## src/rtl/rotabit_pkg.sv

```systemverilog
// Shared definitions for the rotating-bit receive path: default sizing, FSM states
// and the rotation helper.
package rotabit_pkg;

    localparam int unsigned DEF_WIDTH      = 16;
    localparam int unsigned DEF_MISS_LIMIT = 3;

    typedef enum logic [1:0] {
        IDLE,
        READY,
        SCAN,
        REPORT
    } state_t;

    function automatic logic [DEF_WIDTH-1:0] rotr(input logic [DEF_WIDTH-1:0] word,
                                                   input int unsigned          n);
        int unsigned s;
        s = n % DEF_WIDTH;
        return (word >> s) | (word << (DEF_WIDTH - s));
    endfunction

endpackage

```

## src/rtl/rotabit_lock_tracker.sv

```systemverilog
// Lock tracker: watches successive decode reports and declares lock when the source
// advances by exactly one rotation step per word.
module rotabit_lock_tracker
    import rotabit_pkg::*;
#(
    parameter int unsigned WIDTH      = DEF_WIDTH,
    parameter int unsigned MISS_LIMIT = DEF_MISS_LIMIT,
    parameter int unsigned OW         = $clog2(WIDTH)
) (
    input  logic          clk,
    input  logic          rst,
    input  logic          clear,
    input  logic          report,
    input  logic [OW-1:0] offset,
    input  logic          match,
    output logic          locked
);

    localparam int unsigned MW = $clog2(MISS_LIMIT + 1);

    logic [OW-1:0] prev_off;
    logic          prev_valid;
    logic [1:0]    hits;
    logic [MW-1:0] misses;
    logic [OW-1:0] next_off;
    logic          hit;

    // Expected successor offset wraps from WIDTH-1 back to 0.
    assign next_off = (prev_off == OW'(WIDTH - 1)) ? '0 : prev_off + OW'(1);
    assign hit      = match && prev_valid && (offset == next_off);

    always_ff @(posedge clk) begin
        if (rst || clear) begin
            prev_off   <= '0;
            prev_valid <= 1'b0;
            hits       <= '0;
            misses     <= '0;
            locked     <= 1'b0;
        end else if (report) begin
            prev_off   <= offset;
            prev_valid <= match;
            if (!locked) begin
                if (!hit) begin
                    hits <= '0;
                end else if (hits == 2'd1) begin
                    hits   <= 2'd2;
                    locked <= 1'b1;
                    misses <= '0;
                end else begin
                    hits <= hits + 2'd1;
                end
            end else begin
                if (hit) begin
                    misses <= '0;
                end else if (misses == MW'(MISS_LIMIT - 1)) begin
                    locked <= 1'b0;
                    hits   <= '0;
                    misses <= '0;
                end else begin
                    misses <= misses + MW'(1);
                end
            end
        end
    end

endmodule

```

## src/rtl/rotabit_derotator.sv

```systemverilog
// Receive-side derotator: finds the left-rotation between an accepted word and the
// stored reference by rotating the word right one step per cycle.
module rotabit_derotator
    import rotabit_pkg::*;
#(
    parameter int unsigned WIDTH      = DEF_WIDTH,
    parameter int unsigned MISS_LIMIT = DEF_MISS_LIMIT,
    parameter int unsigned OW         = $clog2(WIDTH)
) (
    input  logic             clk,
    input  logic             rst,
    input  logic             ref_load,
    input  logic [WIDTH-1:0] ref_word,
    input  logic             in_valid,
    output logic             in_ready,
    input  logic [WIDTH-1:0] in_word,
    output logic             out_valid,
    output logic [OW-1:0]    out_offset,
    output logic             out_match,
    output logic             locked
);

    state_t           state;
    state_t           state_nx;
    logic [WIDTH-1:0] ref_q;
    logic [WIDTH-1:0] sh;
    logic [OW-1:0]    k;
    logic             cmp_hit;
    logic             last_k;
    logic             accept;
    logic             finish;

    assign cmp_hit = (sh == ref_q);
    assign last_k  = (k == OW'(WIDTH - 1));
    assign accept  = (state == READY) && in_valid && !ref_load;
    assign finish  = (state == SCAN) && (state_nx == REPORT);

    always_comb begin
        state_nx = state;
        case (state)
            IDLE:    if (ref_load) state_nx = READY;
            READY:   if (ref_load) state_nx = READY;
                     else if (in_valid) state_nx = SCAN;
            SCAN:    if (ref_load) state_nx = READY;
                     else if (cmp_hit || last_k) state_nx = REPORT;
            REPORT:  state_nx = READY;
            default: state_nx = IDLE;
        endcase
    end

    // Outputs are registered from the next-state decision so they line up with the state.
    always_ff @(posedge clk) begin
        if (rst) begin
            state      <= IDLE;
            ref_q      <= '0;
            sh         <= '0;
            k          <= '0;
            in_ready   <= 1'b0;
            out_valid  <= 1'b0;
            out_offset <= '0;
            out_match  <= 1'b0;
        end else begin
            state     <= state_nx;
            in_ready  <= (state_nx == READY);
            out_valid <= finish;
            if (ref_load) begin
                ref_q <= ref_word;
            end
            if (accept) begin
                sh <= in_word;
                k  <= '0;
            end else if (state == SCAN && !cmp_hit) begin
                sh <= {sh[0], sh[WIDTH-1:1]};
                k  <= k + OW'(1);
            end
            if (finish) begin
                out_match  <= cmp_hit;
                out_offset <= cmp_hit ? k : '0;
            end
        end
    end

    rotabit_lock_tracker #(
        .WIDTH      (WIDTH),
        .MISS_LIMIT (MISS_LIMIT),
        .OW         (OW)
    ) u_tracker (
        .clk    (clk),
        .rst    (rst),
        .clear  (ref_load),
        .report (out_valid),
        .offset (out_offset),
        .match  (out_match),
        .locked (locked)
    );

endmodule

```

## config.mk

```make
export PLATFORM = asap7
export DESIGN_NAME = rotabit_derotator
export DESIGN_NICKNAME = d
export VERILOG_FILES = /design/src/rtl/rotabit_pkg.sv /design/src/rtl/rotabit_lock_tracker.sv /design/src/rtl/rotabit_derotator.sv
export SDC_FILE = /design/constraint.sdc
export NUM_CORES = 1
export LEC_CHECK = 0
export ABC_AREA = 1
export BUFFER_PORTS_ARGS = -buffer_cell BUFx2_ASAP7_75t_R
export CAP_MARGIN = 20
export CELL_PAD_IN_SITES_DETAIL_PLACEMENT = 1
export CELL_PAD_IN_SITES_GLOBAL_PLACEMENT = 2
export CORE_ASPECT_RATIO = 0.75
export CORE_MARGIN = 0.5
export CORE_UTILIZATION = 39
export CORNER = TC
export DETAILED_ROUTE_END_ITERATION = 7
export PLACE_DENSITY_LB_ADDON = 0.15
export SLEW_MARGIN = 10
export SYNTH_ARGS = -nofsm -noshare
export SYNTH_HDL_FRONTEND = slang
export SYNTH_SLANG_ARGS = --single-unit
```

## constraint.sdc

```tcl
# times in ps, capacitances in fF
create_clock -name clk -period 355 [get_ports clk]
set_input_delay 35.5 -clock clk [delete_from_list [all_inputs] [get_ports clk]]
set_output_delay 35.5 -clock clk [all_outputs]
set_load 1 [all_outputs]
```

## asap7_excerpts/config.mk

```make
# Excerpt of asap7/config.mk
# The design's config.mk overrides what is set with ?=.
export DONT_USE_CELLS          = *x1p*_ASAP7* *xp*_ASAP7*
export DONT_USE_CELLS          += SDF* ICG*
export IO_PLACER_H             ?= M4
export IO_PLACER_V             ?= M5
export MIN_ROUTING_LAYER       ?= M2
export MIN_CLK_ROUTING_LAYER   ?= M4
export MAX_ROUTING_LAYER       ?= M7
```

## asap7_excerpts/tech.lef

```lef
# Excerpt of asap7/lef/asap7_tech_1x_201209.lef
LAYER M1
  TYPE ROUTING ;
  DIRECTION VERTICAL ;
  PITCH 0.036 ;
  WIDTH 0.018 ;
END M1
LAYER M2
  TYPE ROUTING ;
  DIRECTION HORIZONTAL ;
  WIDTH 0.018 ;
  PITCH 0.045 0.036 ;
END M2
LAYER M3
  TYPE ROUTING ;
  DIRECTION VERTICAL ;
  PITCH 0.036 ;
  WIDTH 0.018 ;
END M3
LAYER M4
  TYPE ROUTING ;
  DIRECTION HORIZONTAL ;
  PITCH 0.048 ;
  WIDTH 0.024 ;
END M4
LAYER M5
  TYPE ROUTING ;
  DIRECTION VERTICAL ;
  PITCH 0.048 ;
  WIDTH 0.024 ;
END M5
LAYER M6
  TYPE ROUTING ;
  DIRECTION HORIZONTAL ;
  PITCH 0.064 ;
  WIDTH 0.032 ;
END M6
LAYER M7
  TYPE ROUTING ;
  DIRECTION VERTICAL ;
  PITCH 0.064 ;
  WIDTH 0.032 ;
  TYPE ROUTING ;
  DIRECTION VERTICAL ;
END M7
# Excerpt of asap7/lef/asap7sc7p5t_28_R_1x_220121a.lef
SITE asap7sc7p5t
  CLASS CORE ;
  SIZE 0.054 BY 0.270 ;
END asap7sc7p5t
```

## asap7_excerpts/setRC.tcl

```tcl
# Excerpt of asap7/setRC.tcl
# Resistance in kohm and capacitance in fF, per um of wire. Final timing uses extracted values instead.
set_layer_rc -layer M2 -resistance 4.62311E-02 -capacitance 1.84542E-01
set_layer_rc -layer M3 -resistance 3.63251E-02 -capacitance 1.53955E-01
set_layer_rc -layer M4 -resistance 2.03083E-02 -capacitance 1.89434E-01
set_layer_rc -layer M5 -resistance 1.93005E-02 -capacitance 1.71593E-01
set_layer_rc -layer M6 -resistance 1.18619E-02 -capacitance 1.76146E-01
set_layer_rc -layer M7 -resistance 1.25311E-02 -capacitance 1.47030E-01
set_wire_rc -signal -resistance 3.23151E-02 -capacitance 1.73323E-01
set_wire_rc -clock -resistance 5.13971E-02 -capacitance 1.44549E-01
```

## asap7_excerpts/cells.lib

```liberty
/* An excerpt, not the whole library; the values are those that the flow read. It holds, for a
   selection of cell families, the type with the most total area after synthesis of run 1. Some
   cells of the worst setup path after layout of run 1 are included. Delay tables are given for some
   arcs of that path. Where several tables fit an arc's edges, the slowest sets its delay; tables
   that set no delay on this path are left out. Further tables are examples, with their first few
   index points only. All files have the units and conditions of the first. Everything else is left
   out. */
/* asap7/lib/NLDM/asap7sc7p5t_AO_RVT_TT_nldm_211120.lib.gz */
library (asap7sc7p5t_AO_RVT_TT_nldm_211120) {
  delay_model : table_lookup;
  capacitive_load_unit (1,ff);
  leakage_power_unit : "1pW";
  time_unit : "1ps";
  voltage_unit : "1V";
  nom_temperature : 25;
  nom_voltage : 0.7;
  operating_conditions (PVT_0P7V_25C) {
    process : 1;
    temperature : 25;
    voltage : 0.7;
  }
  cell (AOI21x1_ASAP7_75t_R) {
    area : 0.11664;
    leakage_power () {
      value : 126.959;
    }
    pin (Y) {
      direction : output;
      function : "(!A1 * !B) + (!A2 * !B)";
    }
    pin (A1) {
      direction : input;
      capacitance : 1.11252;
    }
    pin (A2) {
      direction : input;
      capacitance : 0.963289;
    }
    pin (B) {
      direction : input;
      capacitance : 1.13437;
    }
  }
}
/* asap7/lib/NLDM/asap7sc7p5t_SEQ_RVT_TT_nldm_220123.lib */
library (asap7sc7p5t_SEQ_RVT_TT_nldm_220123) {
  power_lut_template (passive_power_template_7x1) {
    variable_1 : input_transition_time;
  }
  cell (DFFHQNx1_ASAP7_75t_R) {
    area : 0.2916;
    leakage_power () {
      value : 229.737;
    }
    pin (QN) {
      direction : output;
      function : "IQN";
    }
    pin (CLK) {
      direction : input;
      capacitance : 0.474736;
      internal_power () {
        when : "(!D * !QN)";
        fall_power (passive_power_template_7x1) {
          index_1 ("5, 10");
          values ( \
            "0.573837, 0.570405" \
          );
        }
      }
    }
    pin (D) {
      direction : input;
      capacitance : 0.558822;
    }
    ff (IQN,IQNN) {
      clocked_on : "CLK";
      next_state : "!D";
    }
  }
}
/* asap7/lib/NLDM/asap7sc7p5t_SIMPLE_RVT_TT_nldm_211120.lib.gz */
library (asap7sc7p5t_SIMPLE_RVT_TT_nldm_211120) {
  lu_table_template (delay_template_7x7_x1) {
    variable_1 : input_net_transition;
    variable_2 : total_output_net_capacitance;
  }
  power_lut_template (power_template_7x7_x1) {
    variable_1 : input_transition_time;
    variable_2 : total_output_net_capacitance;
  }
  cell (NAND2x1_ASAP7_75t_R) {
    area : 0.08748;
    leakage_power () {
      value : 91.2355;
    }
    pin (Y) {
      direction : output;
      function : "(!A) + (!B)";
      internal_power () {
        related_pin : "B";
        rise_power (power_template_7x7_x1) {
          index_1 ("5, 10");
          index_2 ("0.72, 1.44, 2.88");
          values ( \
            "0.193895, 0.201608, 0.207855", \
            "0.186267, 0.19231, 0.1993" \
          );
        }
      }
    }
    pin (A) {
      direction : input;
      capacitance : 0.990183;
    }
    pin (B) {
      direction : input;
      capacitance : 0.990331;
    }
  }
  cell (NOR2x2_ASAP7_75t_R) {
    area : 0.1458;
    pin (Y) {
      direction : output;
      function : "(!A * !B)";
      timing () {
        related_pin : "B";
        timing_sense : negative_unate;
        timing_type : combinational;
        cell_rise (delay_template_7x7_x1) {
          index_1 ("5, 10, 20, 40, 80, 160, 320");
          index_2 ("1.44, 2.88, 5.76, 11.52, 23.04, 46.08, 92.16");
          values ( \
            "8.34589, 11.2507, 17.0118, 28.2723, 50.7796, 95.738, 185.601", \
            "9.89096, 12.8734, 18.6496, 29.9308, 52.5435, 97.4514, 187.264", \
            "12.4282, 16.01, 21.7877, 33.1574, 55.6265, 100.49, 190.381", \
            "15.8227, 20.4957, 27.949, 39.6375, 62.1807, 107.256, 196.874", \
            "20.1114, 26.5314, 36.6688, 52.0416, 75.9927, 120.925, 210.315", \
            "25.5267, 34.1195, 47.5992, 68.4126, 100.217, 147.987, 238.288", \
            "32.1251, 43.3743, 61.5303, 89.5269, 132.023, 196.224, 293.337" \
          );
        }
      }
    }
    pin (A) {
      direction : input;
      capacitance : 1.93079;
    }
    pin (B) {
      direction : input;
      capacitance : 2.05083;
    }
  }
  cell (XNOR2x1_ASAP7_75t_R) {
    area : 0.17496;
    pin (Y) {
      direction : output;
      function : "(A * B) + (!A * !B)";
      timing () {
        related_pin : "B";
        timing_sense : positive_unate;
        timing_type : combinational;
        when : "A";
        cell_fall (delay_template_7x7_x1) {
          index_1 ("5, 10, 20, 40, 80, 160, 320");
          index_2 ("0.72, 1.44, 2.88, 5.76, 11.52, 23.04, 46.08");
          values ( \
            "17.3507, 19.8004, 24.2503, 32.6754, 49.1452, 81.8777, 147.213", \
            "19.1761, 21.5968, 26.0556, 34.4887, 50.9703, 83.7253, 149.04", \
            "22.696, 25.1206, 29.5674, 38.0097, 54.4997, 87.2699, 152.594", \
            "28.4958, 30.9651, 35.5032, 43.9435, 60.4816, 93.2513, 158.608", \
            "36.5114, 39.0664, 43.6352, 52.0927, 68.6626, 101.473, 166.807", \
            "47.3347, 50.1134, 54.8961, 63.4127, 79.9219, 112.735, 178.112", \
            "62.1633, 65.3265, 70.4781, 79.2042, 95.6688, 128.389, 193.74" \
          );
        }
      }
    }
    pin (A) {
      direction : input;
      capacitance : 1.51956;
    }
    pin (B) {
      direction : input;
      capacitance : 1.51635;
    }
  }
}
```

# Word level (Yosys, flattened, before mapping)
# Index checks and enable logic that the tools add are counted.
dict set report op_classes {
  add_sub_neg 4
  div 0
  bitwise 0
  shift 0
  eq_ne 13
  reduce_logical 17
  n_mux 25
  n_lt_le_gt_ge 0
  n_mul 0
}
# cell n
set op_table {}
lappend op_table {{$mux W16} 2}
lappend op_table {{$mux W2} 15}
lappend op_table {{$eq A16 B16 Y1} 1}
lappend op_table {{$add A4 B1 Y4 const B} 2}
lappend op_table {{$eq A2 B2 Y1 const B} 4}
lappend op_table {{$eq A4 B4 Y1 const B} 2}
lappend op_table {{$mux W4} 2}
lappend op_table {{$pmux W2 S4} 1}
lappend op_table {{$eq A2 B1 Y1 const B} 3}
lappend op_table {{$logic_and A1 B1 Y1} 6}
lappend op_table {{$reduce_and A3 Y1} 2}
lappend op_table {{$reduce_bool A2 Y1} 3}
lappend op_table {{$mux W1} 5}
lappend op_table {{$add A2 B1 Y2 const B} 2}
lappend op_table {{$eq A4 B4 Y1} 1}
lappend op_table {{$ne A2 B2 Y1 const B} 2}
lappend op_table {{$logic_not A1 Y1} 2}
lappend op_table {{$logic_not A2 Y1} 1}
lappend op_table {{$logic_or A1 B1 Y1} 2}
lappend op_table {{$reduce_or A2 Y1} 1}
dict set report word_totals {
  mem_bits_rw 0
  mem_count 0
  out_inout_bits 8
  latchBits 0
  rom_bits 0
  regBits 55
}

# Depth between registers and ports, before layout
# Gate-level depths: netlist of run 1.
dict set report depth {
  ltp_word 7
  mapped_depth 10
  depth_no_buf 9
}

# By module
# Synthesis of run 1 repeated with hierarchy kept, for this count alone.
dict set report unflattened {
  cells_unflattened 380
  area_unflattened_um2 50.593
}
# module instances cells_each area_each_um2
set by_module_without_submodules {}
lappend by_module_without_submodules {rotabit_derotator 1 291 39.628}
lappend by_module_without_submodules {rotabit_lock_tracker 1 89 10.964}

# Worst setup path after synthesis of run 1
# Ideal clock, no wire load.
dict set report synth_timing {
  kind {register to register}
  from {reg sh[3]}
  to {reg sh[9]}
  path_stages_with_launch 11
  setup_time_ps 21.5
  n_path_buf 1
  arrival_ps 253.0
  slack_ps 80.5
  cell_sequence {DFFHQNx1 -> XNOR2x1 -> NAND2x1 -> NOR2x1 -> NAND2x1 -> NOR2x2 -> NOR2x2 -> NOR2x2 -> BUFx12f -> NAND2x1 -> AOI21x1}
}
dict set report synth_between {
  elab_chain_len 4
}
# element line
set synth_rtl {}
lappend synth_rtl {{start, declared} rotabit_derotator.sv:26} ;# logic [WIDTH-1:0] sh;
lappend synth_rtl {{start signal, assigned} rotabit_derotator.sv:70} ;# sh <= in_word;
lappend synth_rtl {{start signal, assigned} rotabit_derotator.sv:73} ;# sh <= {sh[0], sh[WIDTH-1:1]};
lappend synth_rtl {{$eq A16 B16 Y1} rotabit_derotator.sv:33} ;# assign cmp_hit = (sh == ref_q);
lappend synth_rtl {{$logic_not A1 Y1} rotabit_derotator.sv:72} ;# end else if (state == SCAN && !cmp_hit) begin
lappend synth_rtl {{$logic_and A1 B1 Y1} rotabit_derotator.sv:72}
lappend synth_rtl {{$reduce_bool A2 Y1 (no source line)} --}
# No other way between the ends.
# A chain may end at the register's enable or synchronous reset.

# Final worst setup path of run 1
dict set report layout_timing {
  from {reg ref_q[10]}
  to {reg sh[1]}
}
dict set report layout_between {
  elab_chain_len 4
}
# element line
set layout_rtl {}
lappend layout_rtl {{start, declared} rotabit_derotator.sv:25} ;# logic [WIDTH-1:0] ref_q;
lappend layout_rtl {{start signal, assigned} rotabit_derotator.sv:67} ;# ref_q <= ref_word;
lappend layout_rtl {{$eq A16 B16 Y1} rotabit_derotator.sv:33}
lappend layout_rtl {{$logic_not A1 Y1} rotabit_derotator.sv:72}
lappend layout_rtl {{$logic_and A1 B1 Y1} rotabit_derotator.sv:72}
lappend layout_rtl {{$reduce_bool A2 Y1 (no source line)} --}
# No other way between the ends.

# Cells and area after synthesis of run 1, for the excerpt's cell types
# lib_cell n total_area_um2
set synth_cells_by_type {}
lappend synth_cells_by_type {DFFHQNx1 55 16.038}
lappend synth_cells_by_type {NAND2x1 65 5.686}
lappend synth_cells_by_type {AOI21x1 29 3.383}
lappend synth_cells_by_type {XNOR2x1 16 2.799}
lappend synth_cells_by_type {NOR2x2 6 0.875}
lappend synth_cells_by_type {{types not in the excerpt (24)} 218 22.220}
lappend synth_cells_by_type {total 389 51.001}

# Cell delays on the worst setup path of the routed design of run 1
# Loads are pin plus wire capacitance. Wire resistance can move a delay away from a plain table lookup.
dict set report layout_path_start {
  kind {register to register}
  launch_clock_arrival_ps 60.7
}
# lib_cell pins edge_in_out input_wire_delay_ps input_transition_ps fanout load_cap_fF arc_delay_ps
set layout_path_arcs {}
lappend layout_path_arcs {DFFHQNx1 {CLK -> QN} {rise -> fall} 0.0 30.1 3 4.27 72.7}
lappend layout_path_arcs {XNOR2x1 {B -> Y} {fall -> fall} 0.3 45.7 1 1.07 30.8}
lappend layout_path_arcs {NAND2x1 {A -> Y} {fall -> rise} 0.1 18.2 1 1.02 16.3}
lappend layout_path_arcs {NOR2x1 {A -> Y} {rise -> fall} 0.1 17.2 1 1.27 14.8}
lappend layout_path_arcs {NAND2x1 {A -> Y} {fall -> rise} 0.1 15.5 1 2.80 22.3}
lappend layout_path_arcs {NOR2x2 {B -> Y} {rise -> fall} 0.8 32.5 4 5.29 22.7}
lappend layout_path_arcs {NOR2x2 {B -> Y} {fall -> rise} 0.4 26.6 5 5.73 23.6}
lappend layout_path_arcs {NOR2x2 {B -> Y} {rise -> fall} 0.3 32.6 14 24.84 53.0}
lappend layout_path_arcs {NAND2x1 {B -> Y} {fall -> rise} 2.9 102.6 1 1.01 29.7}
lappend layout_path_arcs {AOI21x1 {A2 -> Y} {rise -> fall} 0.1 31.9 1 0.62 12.3}
dict set report layout_path_end {
  arrival_ps 364.0
  t_required_ps 411.1
  slack_ps 47.1
}

==> key figures, run 1 <==
Power and ir drop
  • Power density cells: 6380 nW/um^2
  • Leakage: 0.0493 uW
  • Worst vdd rail ir drop: 1930 uV

Synthesis
  • Simple-gate share of the synthesized area: 0.292
  • Synth warn: 1
  • Synth Register Bits: 55
  • Mapped cell area: 51.0 sq um
  • Synth top area share: 0.314
  • Largest family of logic cells by synthesized area: simple AND/OR/NAND/NOR gates
  • Mean post-synth cell area: 0.131 sq um
  • Sequential area share after synthesis: 0.314
  • Synth cell types: 29
  • Syn nets: 425
  • Synth top area cells: DFFHQNx1, NAND2x1, AOI21x1, NOR2x1, XNOR2x1
  • Post-synthesis xor/xnor area fraction: 0.137
  • Post-synthesis adder-cell area fraction: 0
  • Area leader, netlist: DFFHQNx1
  • Mapped Cells: 389
  • Compound-Gate Fraction of Synth Area: 0.188

GRT
  • Largest net degree at the start of global routing: 33
  • Vias in the first global route: 3225
  • Total GRT Usage: 0.0769
  • First-pass GRT wire length: 1.50 mm
  • GRT overflow: 0

Place
  • Dpl hpwl: 683 um
  • Buffers on Ports: 43
  • RePlAce Congestion: 0.540
  • Placed Cells: 491

Detailed routing
  • Initial DRC count: 57
  • M4 WL: 45 um
  • DR WL M3: 400 um
  • Routed length on M2: 441 um
  • DR vias/cell: 6.16
  • # DRC: 0
  • Post-route ant nets: 0
  • Routed WL: 907 um
  • Via count: 3149
  • Highest metal used: M5
  • TritonRoute pass-1 iters: 4
  • Average routed wire per standard cell: 1.77 um

Setup path
  • Worst reg2reg setup slack: 47 ps
  • Worst Reg2Reg Path Length in Cells: 9
  • Worst Path Max Fanout: 14
  • CP endpoint kind: flip-flop
  • Reg2reg start: ref_q[10]
  • WP data arrival: 364 ps
  • Critical Path Source Type: flip-flop
  • R2R Path End: sh[1]
  • Req. time, crit path: 411 ps
  • Kind of critical path: flip-flop to flip-flop

Clock tree
  • Clk slew on worst S/H paths: 30 ps
  • Htree depth: 2
  • TritonCTS Sinks: 55
  • Clock root buffer: BUFx4
  • Cts hold-fix bufs: 5
  • Clock latency on the worst-skew pair: 61 ps
  • CTS resizes: 0
  • Post-CTS setup buffers: 0
  • Num CTS Buffers: 5
  • Max Root-Sink Buffers: 2
  • TritonCTS clock tree: done

Floorplan
  • Initial Util: 0.400
  • Row cnt: 36
  • Chip Height: 10.9 um
  • I/O pin total: 44
  • Die ar.: 155 sq um
  • Die Wd: 14.2 um
  • Total core area: 128 sq um

Cells and area
  • Share of cells above drive strength 1: 0.339
  • # nets final: 474
  • Post-route non-filler standard cell count: 511
  • Antenna cell count: 0
  • Fin util: 0.443
  • Commonest non-fill, non-tap cell in the layout: NAND2x1
  • Layout area overhead: 10.8%
  • Commonest cells after routing, fill and taps aside: NAND2x1, BUFx2, DFFHQNx1, INVx1, NOR2x1

Timing
  • Slew margin rel.: 0.551
  • Hold WS: 2.00 ps
  • Tightest Pin Transition: 144 ps
  • Slew Limit Fails: 0
  • Final Critical Period: 308 ps
  • Skew final: 4.39 ps
  • Final setup fails: 0
  • Final Hold Fails: 0
  • RSZ-0062 raised after global routing: no
  • Setup TNS: 0 ps
  • Final period util: 0.867
  • Fmax: 3250 MHz

Status
  • Status: finished, final reports clean

Min path
  • Hold Crit Class: input pin to flip-flop
  • Hold endpoint: out_offset[3]
  • WHS Path Cells: 2
  • Hold_sp: rst

Flow run
  • Max-cap viol count: 0
critical path, stage by stage (launching register included):
cell      delay, ps
DFFHQNx1         73
XNOR2x1          31
NAND2x1          16
NOR2x1           15
NAND2x1          22
NOR2x2           23
NOR2x2           24
NOR2x2           53
NAND2x1          30
AOI21x1          12
synthesized netlist by cell type (all sizes together):
cell / n
NAND2: 79
BUF: 17
NAND3: 6
AND2: 16
OA211: 22
INV: 37
AO21: 20
AND3: 5
XOR2: 22
NOR3: 1
AOI21: 29
DFFHQN: 55
OA21: 6
OR2: 1
NOR2: 40
XNOR2: 19
OAI21: 11
OR3: 3
power breakdown:
group	switching [uW]	leakage, uW	total (uW)	internal (uW)
logic	33.8	0.0361	62.9	29.1
registers	8.06	0.0122	196	188
clock network	58.9	0.00104	102	43.1
total	101	0.0493	361	260
routing by layer:
layer	vias up	global-route usage
M7	-	0
M6	0	0
M5	0	0.0200
M4	32	0.0215
M3	82	0.135
M2	1744	0.201
M1	1291	-
cell type report:
class / instances / area [sq um]
Timing Repair Buffer: 59 / 4.36
Tap cell: 72 / 2.10
Fill cell: 815 / 71.0
Clock buffer: 8 / 0.860
Multi-Input combinational cell: 280 / 31.5
Sequential cell: 55 / 16.0
Inverter: 37 / 1.69
state kept, by name (all words and copies together), names as in the netlist:
name                  count
in_ready                  1
k                         4
out_match                 1
out_offset                4
out_valid                 1
ref_q                    16
sh                       16
state                     2
u_tracker.hits            2
u_tracker.locked          1
u_tracker.misses          2
u_tracker.prev_off        4
u_tracker.prev_valid      1
cell families (layout without fill, tap and decap cells):
group | after synthesis | count (layout)
XOR/XNOR | 41 | 41
buffers and inverters | 54 | 104
AND/OR/NAND/NOR | 151 | 151
flip-flops | 55 | 55
AO/OA/AOI/OAI | 88 | 88
worst max-delay path by stage:
stage          slack, ps      start  cells past startpoint  endpoint
2_1_floorplan         80      sh[3]                     10     sh[9]
3_3_place_gp          50     sh[13]                      9     sh[9]
3_5_place_dp          47      sh[3]                      9     sh[9]
4_1_cts               45  ref_q[10]                      9     sh[1]
5_1_grt               27  ref_q[10]                      9     sh[1]
6_report              47  ref_q[10]                      9     sh[1]
stage by stage:
stage	area [sq um]	total power (uW)	worst slack, ps
after floorplan	51.0	255	80.5
after global placement	54.8	265	50.0
after detailed placement	54.8	265	46.6
after CTS	56.0	363	44.9
after global routing	56.5	373	26.5
final	56.5	361	47.1
(Power assumes the default switching activity.)
==> run 2, diff against run 1 <==
Settings changed: CELL_PAD_IN_SITES_DETAIL_PLACEMENT 1 to default, CELL_PAD_IN_SITES_GLOBAL_PLACEMENT 2 to default, CORE_UTILIZATION 39 to 41.
==> run 2 against run 1 <==
- clock skew up 0.27 ps
- cell count decreased by 2.9%
- count of clock-buffer cells in the layout shrank 1
- utilization rose by 1.6 points
- sequential power about the same
- first-iteration DRC count grew 35%
- combinational power shrank 3.5%
- die area is 4.5% lower
- highest routed layer unchanged
==> key figures, run 2 (synthesized netlist as in run 1, its figures left out) <==
Timing
  • RSZ-0062 raised after global routing: no (unchanged)
  • Slew margin rel.: 0.554 (was 0.551)
  • Tightest Pin Transition: 143 ps (was 144 ps)
  • Final Critical Period: 310 ps (was 308 ps)
  • Final Hold Fails: 0 (unchanged)
  • Slew Limit Fails: 0 (unchanged)
  • Fmax: 3220 MHz (was 3250 MHz)
  • Skew final: 4.65 ps (was 4.39 ps)
  • Final setup fails: 0 (unchanged)
  • Final WS setup: 44.5 ps (was 47.1 ps)
  • Final period util: 0.875 (was 0.867)
  • Setup TNS: 0 ps (unchanged)

Setup path
  • Worst Reg2Reg Path Length in Cells: 9 (unchanged)
  • CP cell instances: XNOR2x1 -> NAND2x1 -> NOR2x1 -> NAND2x1 -> NOR2x2 -> NOR2x2 -> NOR2x2 -> NAND2x1 -> AOI21x1 (unchanged)
  • Req. time, crit path: 400 ps (was 411 ps)
  • WP data arrival: 355 ps (was 364 ps)
  • CP endpoint: sh[9] (was sh[1])
  • Crit-path slowest cell: DFFHQNx1 (unchanged)
  • Worst Path Max Fanout: 14 (unchanged)
  • CP endpoint kind: flip-flop (unchanged)
  • Critical Path Source Type: flip-flop (unchanged)
  • Worst reg2reg setup slack: 45 ps (was 47 ps)
  • Kind of critical path: flip-flop to flip-flop (unchanged)
  • R2R Path End: sh[9] (was sh[1])
  • Slowest stage delay, CP: 77 ps (was 73 ps)
  • Critical Path Source: sh[3] (was ref_q[10])
  • Reg2reg start: sh[3] (was ref_q[10])

Place
  • Placed Cells: 489 (was 491)
  • RePlAce Congestion: 0.544 (was 0.540)
  • Dpl hpwl: 641 um (was 683 um)
  • Dpl cell area: 54.7 sq um (was 54.8 sq um)
  • Buffers on Ports: 43 (unchanged)
  • Pre-CTS setup slack: 50.0 ps (was 46.6 ps)

Detailed routing
  • TritonRoute pass-1 iters: 2 (was 4)
  • Post-route ant nets: 0 (unchanged)
  • Routed length on M2: 406 um (was 441 um)
  • M4 WL: 47 um (was 45 um)
  • Routed WL: 820 um (was 907 um)
  • Via count: 3051 (was 3149)
  • DR vias/cell: 6.15 (was 6.16)
  • DR WL M3: 349 um (was 400 um)
  • Average routed wire per standard cell: 1.65 um (was 1.77 um)
  • Initial DRC count: 77 (was 57)
  • # DRC: 0 (unchanged)

Floorplan
  • Die ar.: 148 sq um (was 155 sq um)
  • Row cnt: 35 (was 36)
  • I/O pin total: 44 (unchanged)
  • Total core area: 121 sq um (was 128 sq um)
  • Chip Height: 10.7 um (was 10.9 um)
  • Initial Util: 0.422 (was 0.400)
  • Die Wd: 13.9 um (was 14.2 um)

GRT
  • Vias in the first global route: 2943 (was 3225)
  • Total GRT Usage: 0.0730 (was 0.0769)
  • First-pass GRT wire length: 1.38 mm (was 1.50 mm)
  • GRT overflow: 0 (unchanged)
  • Largest net degree at the start of global routing: 25 (was 33)

Clock tree
  • Cts hold-fix bufs: 0 (was 5)
  • TritonCTS Sinks: 55 (unchanged)
  • Htree depth: 2 (unchanged)
  • TritonCTS clock tree: done (unchanged)
  • Clock root buffer: BUFx4 (unchanged)
  • Clock latency on the worst-skew pair: 59 ps (was 61 ps)
  • Max Root-Sink Buffers: 2 (unchanged)
  • Post-CTS setup buffers: 0 (unchanged)
  • CTS resizes: 0 (unchanged)
  • Num CTS Buffers: 5 (unchanged)
  • Clk slew on worst S/H paths: 30 ps (about the same)

Power and ir drop
  • Worst vdd rail ir drop: 2030 uV (was 1930 uV)
  • Power density cells: 6400 nW/um^2 (was 6380 nW/um^2)
  • Leakage: 0.0485 uW (was 0.0493 uW)

Cells and area
  • Antenna cell count: 0 (unchanged)
  • Commonest cells after routing, fill and taps aside: NAND2x1, DFFHQNx1, BUFx2, INVx1, NOR2x1 (was NAND2x1, BUFx2, DFFHQNx1, INVx1, NOR2x1)
  • Fin util: 0.459 (was 0.443)
  • Filler Cells Inserted: 670 (was 815)
  • Share of cells above drive strength 1: 0.319 (was 0.339)
  • Post-route non-filler standard cell count: 496 (was 511)
  • # nets final: 462 (was 474)
  • Commonest non-fill, non-tap cell in the layout: NAND2x1 (unchanged)
  • Top flop regs: ref_q: 16 flops, sh: 16 flops (unchanged)
  • Design area: 55.6 sq um (was 56.5 sq um)
  • Layout area overhead: 8.95% (was 10.8%)

Status
  • Status: finished, final reports clean (unchanged)

Min path
  • Hold Crit Class: input pin to flip-flop (unchanged)

Flow run
  • Max-cap viol count: 0 (unchanged)
[run 2: cell count changes in the layout (fill, tap and decap cells not counted), sizes merged]
cell,before,now
BUF,67,54
[run 2: how the worst min path moves through the flow]
stage | start | end | slack [ps] | cells after the start
floorplan | ref_word[10] | ref_q[10] | 55 | 1
global placement | k[1] | k[1] | 61 | 1
detailed placement | k[1] | k[1] | 60 | 1
CTS | ref_word[12] | ref_q[12] | 2 | 2
global route | ref_word[13] | ref_q[13] | 0.07 | 2
finish | ref_word[6] | ref_q[6] | 3 | 2
[run 2: final cells by class]
cell class / count / area [sq um] / area share
clock buffer: 7 / 0.831 / 0.0150
inverter: 37 / 1.69 / 0.0304
multi-input combinational: 280 / 31.5 / 0.567
sequential: 55 / 16.0 / 0.289
tap: 70 / 2.04 / 0.0367
timing repair buffer: 47 / 3.48 / 0.0627
[run 2: routing by layer]
layer	global-route usage	share of wire
M2	0.196	0.50
M3	0.126	0.43
M4	0.0208	0.057
M5	0.0142	0.020
M6	0	0
M7	0	0
[run 2: where the power goes]
part,switching [uW],leakage [uW],internal [uW]
logic,33.3,0.0353,27.4
clock network,56.6,0.00104,42.7
registers,7.96,0.0122,188
[run 2: critical path, delay by kind of cell, from the launching register on]
family	cells	cell delay, ps
xor gates and xnor gates	1	33
DFF	1	77
AOI/OAI and AO/OA	1	15
and+or+nand+nor	7	163
[run 2: metrics by stage]
step	power (uW)	hold slack [ps]
after floorplan	255	54.6
after global placement	264	61.3
after detailed placement	265	60.3
after CTS	359	2.36
after global routing	366	0.0727
final	356	3.26
